$ cat src/rtl/pcie_rst_ack_pkg.sv
// Shared types and default parameters for the PCIe reset-acknowledge responder.
package pcie_rst_ack_pkg;

    typedef enum logic [2:0] {
        IDLE    = 3'd0,
        DRAIN   = 3'd1,
        HOLD    = 3'd2,
        ACK     = 3'd3,
        RELEASE = 3'd4
    } state_t;

    typedef enum logic {
        WARM = 1'b0,
        COLD = 1'b1
    } rst_kind_t;

    localparam int DEF_CNT_W           = 8;
    localparam int DEF_DRAIN_TIMEOUT   = 4096;
    localparam int DEF_RST_HOLD_CYCLES = 32;

endpackage

$ cat src/rtl/pcie_rst_ack_responder_if.sv
// Reset request/acknowledge bundle between the system reset controller and the
// PCIe subsystem responder, plus the NP traffic taps and core status.
interface pcie_rst_ack_responder_if #(
    parameter int CNT_W = 8
);
    import pcie_rst_ack_pkg::*;

    // Handshake: a request is held low until its ack goes low; the ack stays low
    // while the request is low and returns high only after release and core_ready.
    logic             cold_rst_n;
    logic             warm_rst_n;
    logic             np_req_sent;
    logic             np_cpl_rcvd;
    logic             core_ready;
    logic             cold_rst_ack_n;
    logic             warm_rst_ack_n;
    logic             core_rst;
    logic             tx_block;
    logic             drain_timeout;
    logic [CNT_W-1:0] outstanding;
    state_t           dbg_state;

    modport master (
        output cold_rst_n, warm_rst_n, np_req_sent, np_cpl_rcvd, core_ready,
        input  cold_rst_ack_n, warm_rst_ack_n, core_rst, tx_block,
        input  drain_timeout, outstanding, dbg_state
    );

    modport slave (
        input  cold_rst_n, warm_rst_n, np_req_sent, np_cpl_rcvd, core_ready,
        output cold_rst_ack_n, warm_rst_ack_n, core_rst, tx_block,
        output drain_timeout, outstanding, dbg_state
    );

endinterface

$ cat src/rtl/pcie_np_outstanding_cnt.sv
// Saturating up/down count of outstanding non-posted requests, with force-clear.
module pcie_np_outstanding_cnt #(
    parameter int CNT_W = 8
) (
    input  logic             clk,
    input  logic             reset,
    input  logic             i_inc,
    input  logic             i_dec,
    input  logic             i_clr,
    output logic [CNT_W-1:0] o_count
);

    localparam logic [CNT_W-1:0] MAX_CNT = {CNT_W{1'b1}};

    logic [CNT_W-1:0] r_count;

    // A simultaneous request and completion cancel out.
    always_ff @(posedge clk) begin
        if (reset || i_clr) begin
            r_count <= '0;
        end else if (i_inc && !i_dec && (r_count != MAX_CNT)) begin
            r_count <= r_count + 1'b1;
        end else if (i_dec && !i_inc && (r_count != '0)) begin
            r_count <= r_count - 1'b1;
        end
    end

    assign o_count = r_count;

endmodule

$ cat src/rtl/pcie_rst_ack_responder.sv
// Cold/warm reset responder: blocks new NP traffic, drains completions, holds the
// PCIe core in reset and returns active-low acks until the core is ready again.
module pcie_rst_ack_responder
    import pcie_rst_ack_pkg::*;
#(
    parameter int CNT_W           = DEF_CNT_W,
    parameter int DRAIN_TIMEOUT   = DEF_DRAIN_TIMEOUT,
    parameter int RST_HOLD_CYCLES = DEF_RST_HOLD_CYCLES
) (
    input  logic                     clk,
    input  logic                     reset,
    pcie_rst_ack_responder_if.slave  bus
);

    localparam int DT_W = $clog2(DRAIN_TIMEOUT + 1);
    localparam int HT_W = $clog2(RST_HOLD_CYCLES + 1);

    state_t           r_state;
    rst_kind_t        r_kind;
    logic [DT_W-1:0]  r_drain_cnt;
    logic [HT_W-1:0]  r_hold_cnt;
    logic             r_cold_ack_n;
    logic             r_warm_ack_n;
    logic             r_core_rst;
    logic             r_tx_block;
    logic             r_drain_to;

    logic             w_cold_req;
    logic             w_warm_req;
    logic             w_any_req;
    logic             w_drain_expired;
    logic             w_cnt_clr;
    rst_kind_t        w_kind_upd;
    logic [CNT_W-1:0] w_count;

    assign w_cold_req      = !bus.cold_rst_n;
    assign w_warm_req      = !bus.warm_rst_n;
    assign w_any_req       = w_cold_req || w_warm_req;
    assign w_drain_expired = (r_drain_cnt == DT_W'(DRAIN_TIMEOUT - 1));
    assign w_cnt_clr       = (r_state == DRAIN) && (w_count != '0) && w_drain_expired;
    // A cold request seen before ACK upgrades a warm sequence.
    assign w_kind_upd      = w_cold_req ? COLD : r_kind;

    pcie_np_outstanding_cnt #(
        .CNT_W (CNT_W)
    ) u_np_cnt (
        .clk     (clk),
        .reset   (reset),
        .i_inc   (bus.np_req_sent),
        .i_dec   (bus.np_cpl_rcvd),
        .i_clr   (w_cnt_clr),
        .o_count (w_count)
    );

    always_ff @(posedge clk) begin
        if (reset) begin
            r_state      <= IDLE;
            r_kind       <= WARM;
            r_drain_cnt  <= '0;
            r_hold_cnt   <= '0;
            r_cold_ack_n <= 1'b1;
            r_warm_ack_n <= 1'b1;
            r_core_rst   <= 1'b0;
            r_tx_block   <= 1'b0;
            r_drain_to   <= 1'b0;
        end else begin
            case (r_state)
                IDLE: begin
                    if (w_any_req) begin
                        r_state     <= DRAIN;
                        r_kind      <= w_cold_req ? COLD : WARM;
                        r_tx_block  <= 1'b1;
                        r_drain_cnt <= '0;
                    end
                end
                DRAIN: begin
                    r_kind <= w_kind_upd;
                    if (w_count == '0) begin
                        r_state    <= HOLD;
                        r_core_rst <= 1'b1;
                        r_hold_cnt <= '0;
                    end else if (w_drain_expired) begin
                        r_state    <= HOLD;
                        r_core_rst <= 1'b1;
                        r_hold_cnt <= '0;
                        r_drain_to <= 1'b1;
                    end else begin
                        r_drain_cnt <= r_drain_cnt + 1'b1;
                    end
                end
                HOLD: begin
                    r_kind <= w_kind_upd;
                    if (r_hold_cnt == HT_W'(RST_HOLD_CYCLES - 1)) begin
                        r_state      <= ACK;
                        r_cold_ack_n <= !(w_kind_upd == COLD);
                        r_warm_ack_n <= !((w_kind_upd == WARM) || w_warm_req);
                    end else begin
                        r_hold_cnt <= r_hold_cnt + 1'b1;
                    end
                end
                ACK: begin
                    // Acks are sticky here so they never drop under a held request.
                    if ((r_kind == COLD) && w_warm_req) begin
                        r_warm_ack_n <= 1'b0;
                    end
                    if (!w_any_req) begin
                        r_state    <= RELEASE;
                        r_core_rst <= 1'b0;
                    end
                end
                RELEASE: begin
                    if (w_any_req) begin
                        r_state      <= DRAIN;
                        r_kind       <= w_cold_req ? COLD : WARM;
                        r_drain_cnt  <= '0;
                        r_cold_ack_n <= 1'b1;
                        r_warm_ack_n <= 1'b1;
                    end else if (bus.core_ready) begin
                        r_state      <= IDLE;
                        r_cold_ack_n <= 1'b1;
                        r_warm_ack_n <= 1'b1;
                        r_tx_block   <= 1'b0;
                    end
                end
                default: begin
                    r_state <= IDLE;
                end
            endcase
        end
    end

    assign bus.cold_rst_ack_n = r_cold_ack_n;
    assign bus.warm_rst_ack_n = r_warm_ack_n;
    assign bus.core_rst       = r_core_rst;
    assign bus.tx_block       = r_tx_block;
    assign bus.drain_timeout  = r_drain_to;
    assign bus.outstanding    = w_count;
    assign bus.dbg_state      = r_state;

endmodule

$ cat src/flat_wrapper.sv
// flat-port wrapper written by rule: the top's interface ports become plain ports
module pcie_rst_ack_responder_flat import pcie_rst_ack_pkg::*;
#(
    parameter int CNT_W           = DEF_CNT_W,
    parameter int DRAIN_TIMEOUT   = DEF_DRAIN_TIMEOUT,
    parameter int RST_HOLD_CYCLES = DEF_RST_HOLD_CYCLES
)
  (clk, reset, bus_cold_rst_n, bus_warm_rst_n, bus_np_req_sent, bus_np_cpl_rcvd, bus_core_ready, bus_cold_rst_ack_n, bus_warm_rst_ack_n, bus_core_rst, bus_tx_block, bus_drain_timeout, bus_outstanding, bus_dbg_state);
  pcie_rst_ack_responder_if #(.CNT_W(CNT_W)) bus_i ();
  input  logic clk;
  input  logic reset;
  input wire logic [$bits(bus_i.cold_rst_n)-1:0] bus_cold_rst_n;
  input wire logic [$bits(bus_i.warm_rst_n)-1:0] bus_warm_rst_n;
  input wire logic [$bits(bus_i.np_req_sent)-1:0] bus_np_req_sent;
  input wire logic [$bits(bus_i.np_cpl_rcvd)-1:0] bus_np_cpl_rcvd;
  input wire logic [$bits(bus_i.core_ready)-1:0] bus_core_ready;
  output wire logic [$bits(bus_i.cold_rst_ack_n)-1:0] bus_cold_rst_ack_n;
  output wire logic [$bits(bus_i.warm_rst_ack_n)-1:0] bus_warm_rst_ack_n;
  output wire logic [$bits(bus_i.core_rst)-1:0] bus_core_rst;
  output wire logic [$bits(bus_i.tx_block)-1:0] bus_tx_block;
  output wire logic [$bits(bus_i.drain_timeout)-1:0] bus_drain_timeout;
  output wire logic [$bits(bus_i.outstanding)-1:0] bus_outstanding;
  output wire logic [$bits(bus_i.dbg_state)-1:0] bus_dbg_state;
  assign bus_i.cold_rst_n = bus_cold_rst_n;
  assign bus_i.warm_rst_n = bus_warm_rst_n;
  assign bus_i.np_req_sent = bus_np_req_sent;
  assign bus_i.np_cpl_rcvd = bus_np_cpl_rcvd;
  assign bus_i.core_ready = bus_core_ready;
  assign bus_cold_rst_ack_n = bus_i.cold_rst_ack_n;
  assign bus_warm_rst_ack_n = bus_i.warm_rst_ack_n;
  assign bus_core_rst = bus_i.core_rst;
  assign bus_tx_block = bus_i.tx_block;
  assign bus_drain_timeout = bus_i.drain_timeout;
  assign bus_outstanding = bus_i.outstanding;
  assign bus_dbg_state = bus_i.dbg_state;
  pcie_rst_ack_responder #(.CNT_W(CNT_W), .DRAIN_TIMEOUT(DRAIN_TIMEOUT), .RST_HOLD_CYCLES(RST_HOLD_CYCLES)) u_core (.clk(clk), .reset(reset), .bus(bus_i));
endmodule
$ cat config.mk
export PLATFORM = ihp-sg13g2
export DESIGN_NAME = pcie_rst_ack_responder_flat
export DESIGN_NICKNAME = d
export VERILOG_FILES = /design/src/rtl/pcie_rst_ack_pkg.sv /design/src/rtl/pcie_rst_ack_responder_if.sv /design/src/rtl/pcie_np_outstanding_cnt.sv /design/src/rtl/pcie_rst_ack_responder.sv /design/src/flat_wrapper.sv
export SDC_FILE = /design/constraint.sdc
export NUM_CORES = 1
export LEC_CHECK = 0
export BUFFER_PORTS_ARGS = -buffer_cell sg13g2_buf_1
export CORE_UTILIZATION = 37
export DETAILED_ROUTE_END_ITERATION = 8
export PLACE_DENSITY_LB_ADDON = 0.25
export RECOVER_POWER = 50
export SLEW_MARGIN = 20
export SYNTH_ARGS = -nofsm -noshare
export SYNTH_HDL_FRONTEND = slang
export SYNTH_HIERARCHICAL = 1
export SYNTH_SLANG_ARGS = --single-unit
export TNS_END_PERCENT = 100
$ cat constraint.sdc
create_clock -name clk -period 1.1 [get_ports clk]
set_clock_uncertainty 0.05 [all_clocks]
set_input_delay 0.165 -clock clk [delete_from_list [all_inputs] [get_ports clk]]
set_output_delay 0.165 -clock clk [all_outputs]
set_load 0.01 [all_outputs]
==> results.md, run 1 <==
- The effective utilization at floorplan is 37.8%.
- The clock passes through at most 2 buffers.
- The tightest min-delay check is of the input pin to flop type.
- The flip-flop cell with the highest count after synthesis is sg13g2_dfrbpq_1.
- At the end of the flow the core is filled with cells to 48.6%.
- Averaged over all synthesized cells, the footprint is 15.0 um2.
- The worst register-to-register path ends at u_core/r_drain_cnt[7]$_SDFFE_PP0P_.
- CTS placed an instance of sg13g2_buf_4 at the clock tree root.
- On the worst path, the slowest cell contributes a delay of 220 ps.
- The worst hold path terminates at u_core/bus.drain_timeout$_SDFFE_PP0P_.
- Of all nets on the critical path, the largest fanout is 4.
- The total of fill cells in the finished design is 709.
- Power spread over the standard cell area amounts to 697 mW/mm2.
- The source of the worst hold timing path is reset.
- The floorplan step defined a core boundary enclosing 0.0114 mm2.
- The width of the die is 143 um.
- The required time of the critical path is 1150 ps.
- After the last flow step, the layout net total stands at 428.
- The clock latency on the worst-skew pair is 220 ps.
- The inserted tap cell count is 0.
- After layout, the minimum clock period comes to 1180 ps.
- Traced cell by cell, the critical path runs through nand4_1, nor4_2, nor3_2, buf_2, o21ai_1, a21o_1.
- Sequential cells were found to cover 41.0% of the synthesized design area.
- The number of hold buffers added after CTS was 0.
- For the pin with the worst max-slew slack, the measured transition is 210 ps.
- The type of element capturing the critical path is a flop.
- The headroom to the max-slew limit is 91.6%.
- The pre-antenna-repair detailed-routing pass consisted of 4 iterations.
- Compared with the post-synthesis result, the final layout area differs by 28.7%.
- The HPWL after detailed placement is 6440 um.
- The largest voltage drop on the vdd net is 8.32 mV.
- The share of the clock period used by the worst path is 107%.
- The final number of setup-violating endpoints is 28.
- The cell row count is 28.
- The floorplan step defined a die boundary enclosing 0.0204 mm2.
- The starting DRC count in detailed routing is 145.
- In the synthesized netlist, the number of instances is 286.
- After synthesis, the netlist uses 39 different library cells.
- For this run, the total global-route usage over all layers was measured as 5.86%.
- The total CTS buffers is 9.
- The routed via count divided by cell count is 5.60.
- The first global-routing pass estimated 13,800 um of wire.
- The worst endpoint data arrival time is 1230 ps.
- After clock tree synthesis, the clock-pin slew on the worst setup and hold paths is 40 ps.
- The initial antenna violation count is 0.
- The remaining global-route overflow is 0.
- The checks that failed: negative setup slack.
- For this block, the routed nets add up to 8320 um of wire.
- Max-cap violations in this run came to 0.
- The critical path is of the flop to flop type.
- After detailed routing, the average wire length per cell comes to 19.5 um.
- For the worst flop-to-flop path, the logic depth is 6.
- The run finished, with violations left.
- The largest net degree at the start of global routing is 9.
- The slowest stage of the critical path is the sg13g2_nor4_2 cell.
- After detailed routing, the number of remaining DRC violations is 0.
- At the end of routability-driven placement, the weighted congestion stood at 0.439.
- TritonCTS built the clock tree.
- In this run the number of H-tree levels came out at 3.
- The worst hold path was traced through 2 stages.
- The final antenna diode count is 0.
- During synthesis, Yosys emitted a total of 5 warnings.
- Grouping stages by cell kind, the critical path spends the most delay in simple AND/OR/NAND/NOR gates.
- The total power consumption of the routed design is 3.86 mW.
- In the final timing run, aggregate negative setup slack is -1700 ps.
- In this run the cell area of the synthesized design comes to 0.00430 mm2.
- The detailed-route via count is 2,384.
- The top achievable clock speed is 847 MHz.
- The minimum setup slack among reg-to-reg paths is -80 ps.
- Setup repair after global routing could not meet its margin everywhere.
- STA classifies the critical path startpoint as a flop.
- The die is 143 um tall.
- The fraction of layout cells with a size suffix above 1 is 17.4%.
- The clock net in this run drives a total of 36 sinks.
- The worst path buffer plus inverter count is 1.
- The number of max-fanout violations in the final report is 0.
- The number of global-route vias before repair is 2,368.
- The analysis attributes to cell leakage a power of 385 nW.
- In this run the count of I/O pins placed on the die edge is 23.
- The synthesized design contains 36 register bits.
- The detail route stage leaves a number of antenna-violating nets equal to 0.
- The launch instance of the worst register-to-register path is u_core/r_drain_cnt[5]$_SDFFE_PP0P_.
- After layout, the worst setup slack is -80.9 ps.
- Input and output buffers added on the ports amount to 22.
- The number of pins exceeding their max-slew limit in the final report is 0.
- The final hold violation count came to 0.
## cell usage after synthesis (all sizes together), types with 5 or more instances
| library cell | instances | share of area [%] |
|---|---|---|
| nor3 | 15 | 3.5 |
| nand4 | 6 | 1.5 |
| a21oi | 20 | 4.5 |
| nor2b | 5 | 1.1 |
| a22oi | 5 | 1.3 |
| a221oi | 6 | 2.0 |
| nand2b | 7 | 1.6 |
| a21o | 13 | 3.8 |
| nor2 | 24 | 4.4 |
| inv | 15 | 1.9 |
| nor4 | 10 | 3.5 |
| nand2 | 27 | 4.7 |
| o21ai | 22 | 4.6 |
| or2 | 6 | 1.4 |
| and4 | 5 | 1.7 |
| dfrbpq | 36 | 41 |
| nand3 | 21 | 4.4 |
| buf | 14 | 4.5 |
| and2 | 8 | 1.7 |
## state kept, by name, indices dropped and copies added (netlist names)
register                   count
u_core/r_kind                  1
u_core/bus.drain_timeout       1
u_core/r_drain_cnt            13
u_core/bus.tx_block            1
u_core/bus.cold_rst_ack_n      1
u_core/bus.dbg_state           3
u_core/u_np_cnt/o_count        8
u_core/bus.warm_rst_ack_n      1
u_core/r_hold_cnt              6
u_core/bus.core_rst            1
## kinds of logic after synthesis
logic type	after synthesis	synth area share [%]
compound gates	66	16.2
xor+xnor	4	1.35
buf+inv	29	6.37
flops	36	41.0
mux	4	1.69
other cells	2	0.338
simple gates	145	33.0
## metrics by stage
step | cell area, um2 | hold WS [ps] | cells | setup WS, ps
after floorplan | 4560 | 199 | 320 | -10.6
after global placement | 5210 | 215 | 406 | -79.1
after detailed placement | 5210 | 213 | 406 | -111
after CTS | 5500 | 63.8 | 425 | -59.4
after global routing | 5530 | 55.7 | 426 | -161
final | 5530 | 88.1 | 426 | -80.9
## power breakdown
group | internal, mW | switching [mW] | total [mW]
logic | 0.541 | 0.672 | 1.21
registers | 1.93 | 0.0604 | 1.99
clock network | 0.341 | 0.313 | 0.655
total | 2.81 | 1.05 | 3.86
## placed cells by master (no fill, tap or decap), drive strengths merged
cell type | Yosys | layout
mux2 | 4 | 4
nand4 | 6 | 6
nor2 | 24 | 24
inv | 15 | 19
tiehi | 2 | 36
xor2 | 3 | 3
a22oi | 5 | 5
and2 | 8 | 8
nand2b | 7 | 7
o21ai | 22 | 22
a221oi | 6 | 6
and3 | 4 | 4
xnor2 | 1 | 1
nor3 | 15 | 15
or4 | 2 | 2
nor4 | 10 | 10
buf | 14 | 116
or2 | 6 | 6
and4 | 5 | 5
a21oi | 20 | 20
nand2 | 27 | 27
nor2b | 5 | 5
a21o | 13 | 13
nand3 | 21 | 21
nand3b | 4 | 4
dfrbpq | 36 | 36
or3 | 1 | 1
## how the worst max path moves through the flow
stage,start,end,slack (ps),cells past startpoint
floorplan,u_core/u_np_cnt/o_count[1]$_SDFFE_PP0P_,u_core/r_drain_cnt[3]$_SDFFE_PP0P_,-10,6
detailed placement,u_core/r_drain_cnt[2]$_SDFFE_PP0P_,u_core/u_np_cnt/o_count[4]$_SDFFE_PP0P_,-110,6
finish,u_core/r_drain_cnt[5]$_SDFFE_PP0P_,u_core/r_drain_cnt[7]$_SDFFE_PP0P_,-80,6
CTS,u_core/r_drain_cnt[10]$_SDFFE_PP0P_,u_core/r_drain_cnt[4]$_SDFFE_PP0P_,-60,6
global route,u_core/r_drain_cnt[5]$_SDFFE_PP0P_,u_core/r_drain_cnt[7]$_SDFFE_PP0P_,-160,6
global placement,u_core/r_drain_cnt[2]$_SDFFE_PP0P_,u_core/r_hold_cnt[1]$_SDFFE_PP0P_,-80,6
## layer usage
| metal | GRT usage (%) | vias up | wire, um |
|---|---|---|---|
| Metal2 | 15.3 | 1042 | 4680 |
| Metal4 | 0 | 0 | 213 |
| Metal5 | 0 | - | 0 |
| Metal1 | - | 1292 | - |
| Metal3 | 8.87 | 50 | 3420 |
## timing repair
item,4_1_cts,5_1_grt
pin swaps,16,14
endpoints found under the setup margin,31,34
setup buffers,4,1
gates resized for setup,15,11
## layout make-up
type                            instances  area, um2  area share (%)
Multi-Input combinational cell        219       2350            42.5
Clock inverter                          4       21.8           0.393
Inverter                               15       81.6            1.48
Clock buffer                           12        152            2.75
Tie cell                               36        261            4.72
Sequential cell                        36       1770            32.0
Timing Repair Buffer                  104        894            16.2
Power figures use the tool's default switching activity.
==> inputs of run 2 (changes only) <==
--- a/config.mk
+++ b/config.mk
@@ -5,6 +5,7 @@
 export SDC_FILE = /design/constraint.sdc
 export NUM_CORES = 1
 export LEC_CHECK = 0
+export ABC_AREA = 1
 export BUFFER_PORTS_ARGS = -buffer_cell sg13g2_buf_1
 export CORE_UTILIZATION = 37
 export DETAILED_ROUTE_END_ITERATION = 8
==> run 2 against run 1 <==
Against the previous run: the flow still finishes with violations (negative setup slack); critical path type unchanged; largest power group unchanged; final cell count grew 23%; critical endpoint is now u_core/r_hold_cnt[3]$_SDFFE_PP0P_; combinational power grew 63%; power grew 27%; flip-flop and latch count is the same; sequential share of layout area shrank 2.1 points; die area shrank 1.1%; clock power grew 2%; sequential power grew 15%; global-route usage grew 0.36 points.
==> results.md, run 2 <==
- The critical path is of the flop to flop type.
- The class of the most critical hold timing path is input pin to flop.
- The width of the die is 142 um (-0.57%).
- The number of antenna-violating nets in the routed design is 0 (unchanged).
- The setup slack after layout came to -382 ps (-301 ps).
- The total CTS buffers came to 9 (unchanged).
- The final routed DRC violation total was 0 (unchanged).
- The CTS H-tree depth is 3 (unchanged).
- Ranked by total cell area, the synthesized netlist is headed by sg13g2_dfrbpq_1 42%, sg13g2_nand2_1 12%, sg13g2_a21oi_1 7.9%.
- The worst-case hold path end point is u_core/r_kind$_SDFFE_PP0P_.
- Yosys instantiated no cell more often than sg13g2_nand2_1.
- In this run the critical register-to-register path is captured at u_core/r_hold_cnt[3]$_SDFFE_PP0P_.
- The flip-flop and latch count after synthesis is 36 (unchanged).
- The minimum setup slack among reg-to-reg paths came to -380 ps (-300 ps).
- The share of the clock period used by the worst path is 135% (+27 points).
- The launch instance of the worst register-to-register path is u_core/r_hold_cnt[1]$_SDFFE_PP0P_.
- The number of max-cap violations is 0 (unchanged).
- The power spent charging and discharging nets was 1.50 mW (+44%).
- The floorplan die height is 142 um (-0.57%).
- The portion of the post-synthesis area used by sequential elements is 41.7% (+0.63 points).
- The summed negative setup slack over all endpoints is -10,070 ps (-8370 ps).
- The final-stage net count is 525 (+23%).
- The detail-routed net length per standard cell was 16.2 um (-17%).
- The mean cell area of the mapped netlist came to 12.7 um2 (-15%).
- The top-area cell type share of the netlist area was 41.7% (+0.63 points).
- The proportion of power drawn by the clock network was 13.6% (-3.4 points).
- The number of search-and-repair iterations in the first detailed-routing pass is 4 (unchanged).
- The leakage power figure is 328 nW (-15%).
- The total power divided by cell area is 829 mW/mm2 (+19%).
- The worst hold path stage count is 3 (+1).
- The starting DRC count in detailed routing was 145 (unchanged).
- The part of the total power dissipated in sequential elements is 46.3% (-5.3 points).
- Setup repair after global routing could not meet its margin everywhere.
- The commonest cells after synthesis are 69 x sg13g2_nand2_1, 42 x sg13g2_inv_1, 41 x sg13g2_nor2_1.
- The clock root buffer is sg13g2_buf_4.
- The synthesized instance count is 333 (+16%).
- The cell row count is 27 (-3.6%).
- The proportion of total power due to net switching is 30.6% (+3.4 points).
- The synthesized cell area is 0.00423 mm2 (-1.5%).
- The HPWL after detailed placement is 6350 um (-1.4%).
- The detailed-route via count is 2,564 (+7.6%).
- The number of pins exceeding their max-slew limit in the final report is 0 (unchanged).
- The global-route wire length before repair is 14,400 um (+4.4%).
- The largest total area in the synthesized netlist belongs to sg13g2_dfrbpq_1.
- The growth of design area from synthesis to finish is 40.1%.
- The floorplan core area was 0.0109 mm2 (-4.4%).
- The worst endpoint data arrival time was 1530 ps (+300 ps).
- The flip-flop count of the largest register, all copies and words added came to 13 (unchanged).
- The effective utilization at floorplan is 38.9% (+1.2 points).
- The global router's overall resource usage is 6.22% (+0.36 points).
- The clock latency on the worst-skew pair is 230 ps (about the same).
- More flip-flops sit in one register than any other, and that register is u_core/r_drain_cnt.
- The largest voltage drop on the vdd net came to 9.80 mV (+18%).
- The largest net degree at the start of global routing was 9 (unchanged).
- The total instance count after detailed placement was 490 (+21%).
- The top cell types in the final layout, fill and taps aside, are 130 x sg13g2_buf_1, 51 x sg13g2_nand2_1, 41 x sg13g2_inv_1.
- The final wirelength is 8470 um (+1.8%).
- The worst-margin pin slew is 182 ps (-28.0 ps).
- The kind of start point of the critical path is a flop.
- The portion of total power attributed to combinational logic came to 40.1% (+8.7 points).
- The routed via count divided by cell count is 4.90 (-12%).
- The final antenna diode count came to 0 (unchanged).
- In the synthesized netlist the dominant register cell turns out to be sg13g2_dfrbpq_1.
- The number of cells in the finished layout apart from fillers is 523 (+23%).
- The number of buffers added on ports is 22 (unchanged).
- The number of distinct library cell variants in the gate-level netlist after synthesis was 29 (-26%).
- The headroom to the max-slew limit is 92.7% (+1.1 points).
- The worst setup path is captured at a flop.
- The shortest period the worst path allows is 1480 ps (+301 ps).
- The cell count of the worst reg-to-reg path is 14 (+8).
- The inserted tap cell count is 0 (unchanged).
- The clock-pin slew reported for the worst setup and hold paths after clock tree synthesis is 50 ps (about the same).
- The number of global-route vias before repair was 2,607 (+10%).
- The source of the worst hold timing path is bus_cold_rst_n.
- The remaining global-route overflow was 0 (unchanged).
- The design internal power is 3.41 mW (+21%).
- The final hold violation count came to 0 (unchanged).
- The required time of the critical path was 1150 ps (about the same).
- The final reports fail on negative setup slack.
- The top achievable clock speed was 675 MHz (-20%).
- The hold-fix buffer count after cts is 0 (unchanged).
- The maximum clock insertion buffer count is 2 (unchanged).
- The count of boundary I/O pins is 23 (unchanged).
- Leaving out fill and tap cells, the most frequent cell in the layout is sg13g2_buf_1.
- The flow ran to the end, but the final reports show violations.
- The total of fill cells in the finished design came to 673 (-5.1%).
- The final weighted congestion in routability-driven placement is 0.484 (+10%).
- The count of synthesis-stage warnings from yosys was 5 (unchanged).
- The maximum fanout count along the critical path is 2 (-2).
- The initial antenna violation count is 0 (unchanged).
- The number of max-fanout violations in the final report is 0 (unchanged).
- The fraction of layout cells with a size suffix above 1 came to 18.2% (+0.79 points).
- The number of sinks driven by the clock tree is 36 (unchanged).
- The area of the die is 0.0202 mm2 (-1.1%).
- The CTS tree is done.
- The final number of setup-violating endpoints is 34 (+21%).
## run 2: cell types whose count changed in the layout (fill, tap and decap cells not counted), sizes merged, moves of 6 or more
cell | previous run | this run
nand2 | 27 | 77
buf | 116 | 157
inv | 19 | 48
nor2 | 24 | 46
a21oi | 20 | 39
a21o | 13 | 1
o21ai | 22 | 13
and2 | 8 | 0
nor4 | 10 | 3
a221oi | 6 | 0
nand3 | 21 | 27
or2 | 6 | 0
## run 2: cells by family after synthesis
| family | after synthesis | synth area share, % |
|---|---|---|
| xor gates and xnor gates | 5 | 1.71 |
| and+or+nand+nor | 187 | 36.9 |
| AOI/OAI and AO/OA | 54 | 12.0 |
| other | 2 | 0.343 |
| DFF | 36 | 41.7 |
| buffers and inverters | 49 | 7.46 |
## run 2: worst max-delay path by stage
stage / cells after the start / slack [ps] / startpoint / to
5_1_grt: 11 / -500 / u_core/r_drain_cnt[2]$_SDFFE_PP0P_ / u_core/r_drain_cnt[7]$_SDFFE_PP0P_
3_3_place_gp: 12 / -280 / u_core/r_drain_cnt[2]$_SDFFE_PP0P_ / u_core/u_np_cnt/o_count[3]$_SDFFE_PP0P_
4_1_cts: 12 / -320 / u_core/r_drain_cnt[1]$_SDFFE_PP0P_ / u_core/u_np_cnt/o_count[5]$_SDFFE_PP0P_
3_5_place_dp: 12 / -300 / u_core/r_drain_cnt[1]$_SDFFE_PP0P_ / u_core/u_np_cnt/o_count[5]$_SDFFE_PP0P_
6_report: 14 / -380 / u_core/r_hold_cnt[1]$_SDFFE_PP0P_ / u_core/r_hold_cnt[3]$_SDFFE_PP0P_
2_1_floorplan: 10 / -440 / u_core/r_drain_cnt[1]$_SDFFE_PP0P_ / u_core/r_drain_cnt[10]$_SDFFE_PP0P_
## run 2: layout make-up
type                    instances  area, um2  share of cell area, %
multi-input cells             246       2300                   38.7
flip-flops and latches         36       1770                   29.9
repair buffers                145       1170                   19.7
tie cells                      36        261                   4.41
inverters                      44        256                   4.31
clock buffers                  12        152                   2.57
clock inverters                 4       21.8                  0.367
## run 2: power groups by stage
stage          clock network [mW]  logic [mW]  registers [mW]
6_report                    0.669        1.97            2.28
5_1_grt                     0.759        2.21            2.30
4_1_cts                     0.690        1.87            2.27
3_5_place_dp                    0        1.72            2.29
3_3_place_gp                    0        1.69            2.29
2_1_floorplan                   0        1.04            2.35
## run 2: critical path, cell delays in order (launching register included)
cell and delay (ps):
sg13g2_dfrbpq_2 190, sg13g2_nand3_1 140, sg13g2_buf_1 100, sg13g2_buf_1 70, sg13g2_buf_1 70, sg13g2_buf_1 60, sg13g2_buf_1 70, sg13g2_buf_1 70
sg13g2_buf_1 80, sg13g2_buf_1 70, sg13g2_buf_1 60, sg13g2_buf_1 70, sg13g2_a21oi_1 70, sg13g2_nand2_1 90, sg13g2_a21oi_2 80
## run 2: through the flow
stage	hold slack [ps]	setup WS, ps	util, %	power (mW)	cell area, um2
2_1_floorplan	168	-444	-	3.39	4520
3_3_place_gp	220	-275	50.1	3.98	5440
3_5_place_dp	219	-305	50.1	4.01	5440
4_1_cts	107	-319	53.6	4.83	5830
5_1_grt	110	-497	54.5	5.27	5930
6_report	113	-382	54.5	4.91	5930
## run 2: what timing repair did
item                       CTS  global route
resized for setup           24            20
hold endpoints to repair     0             0
setup buffers               14             3
pin swaps                   10             3
setup endpoints to repair   34            36
## run 2: metal layers
metal	up-vias	track usage, %	wire, um
Metal2	1080	15.9	4660
Metal1	1436	-	-
Metal4	0	0.0923	226
Metal3	48	9.59	3590
Metal5	-	0	0
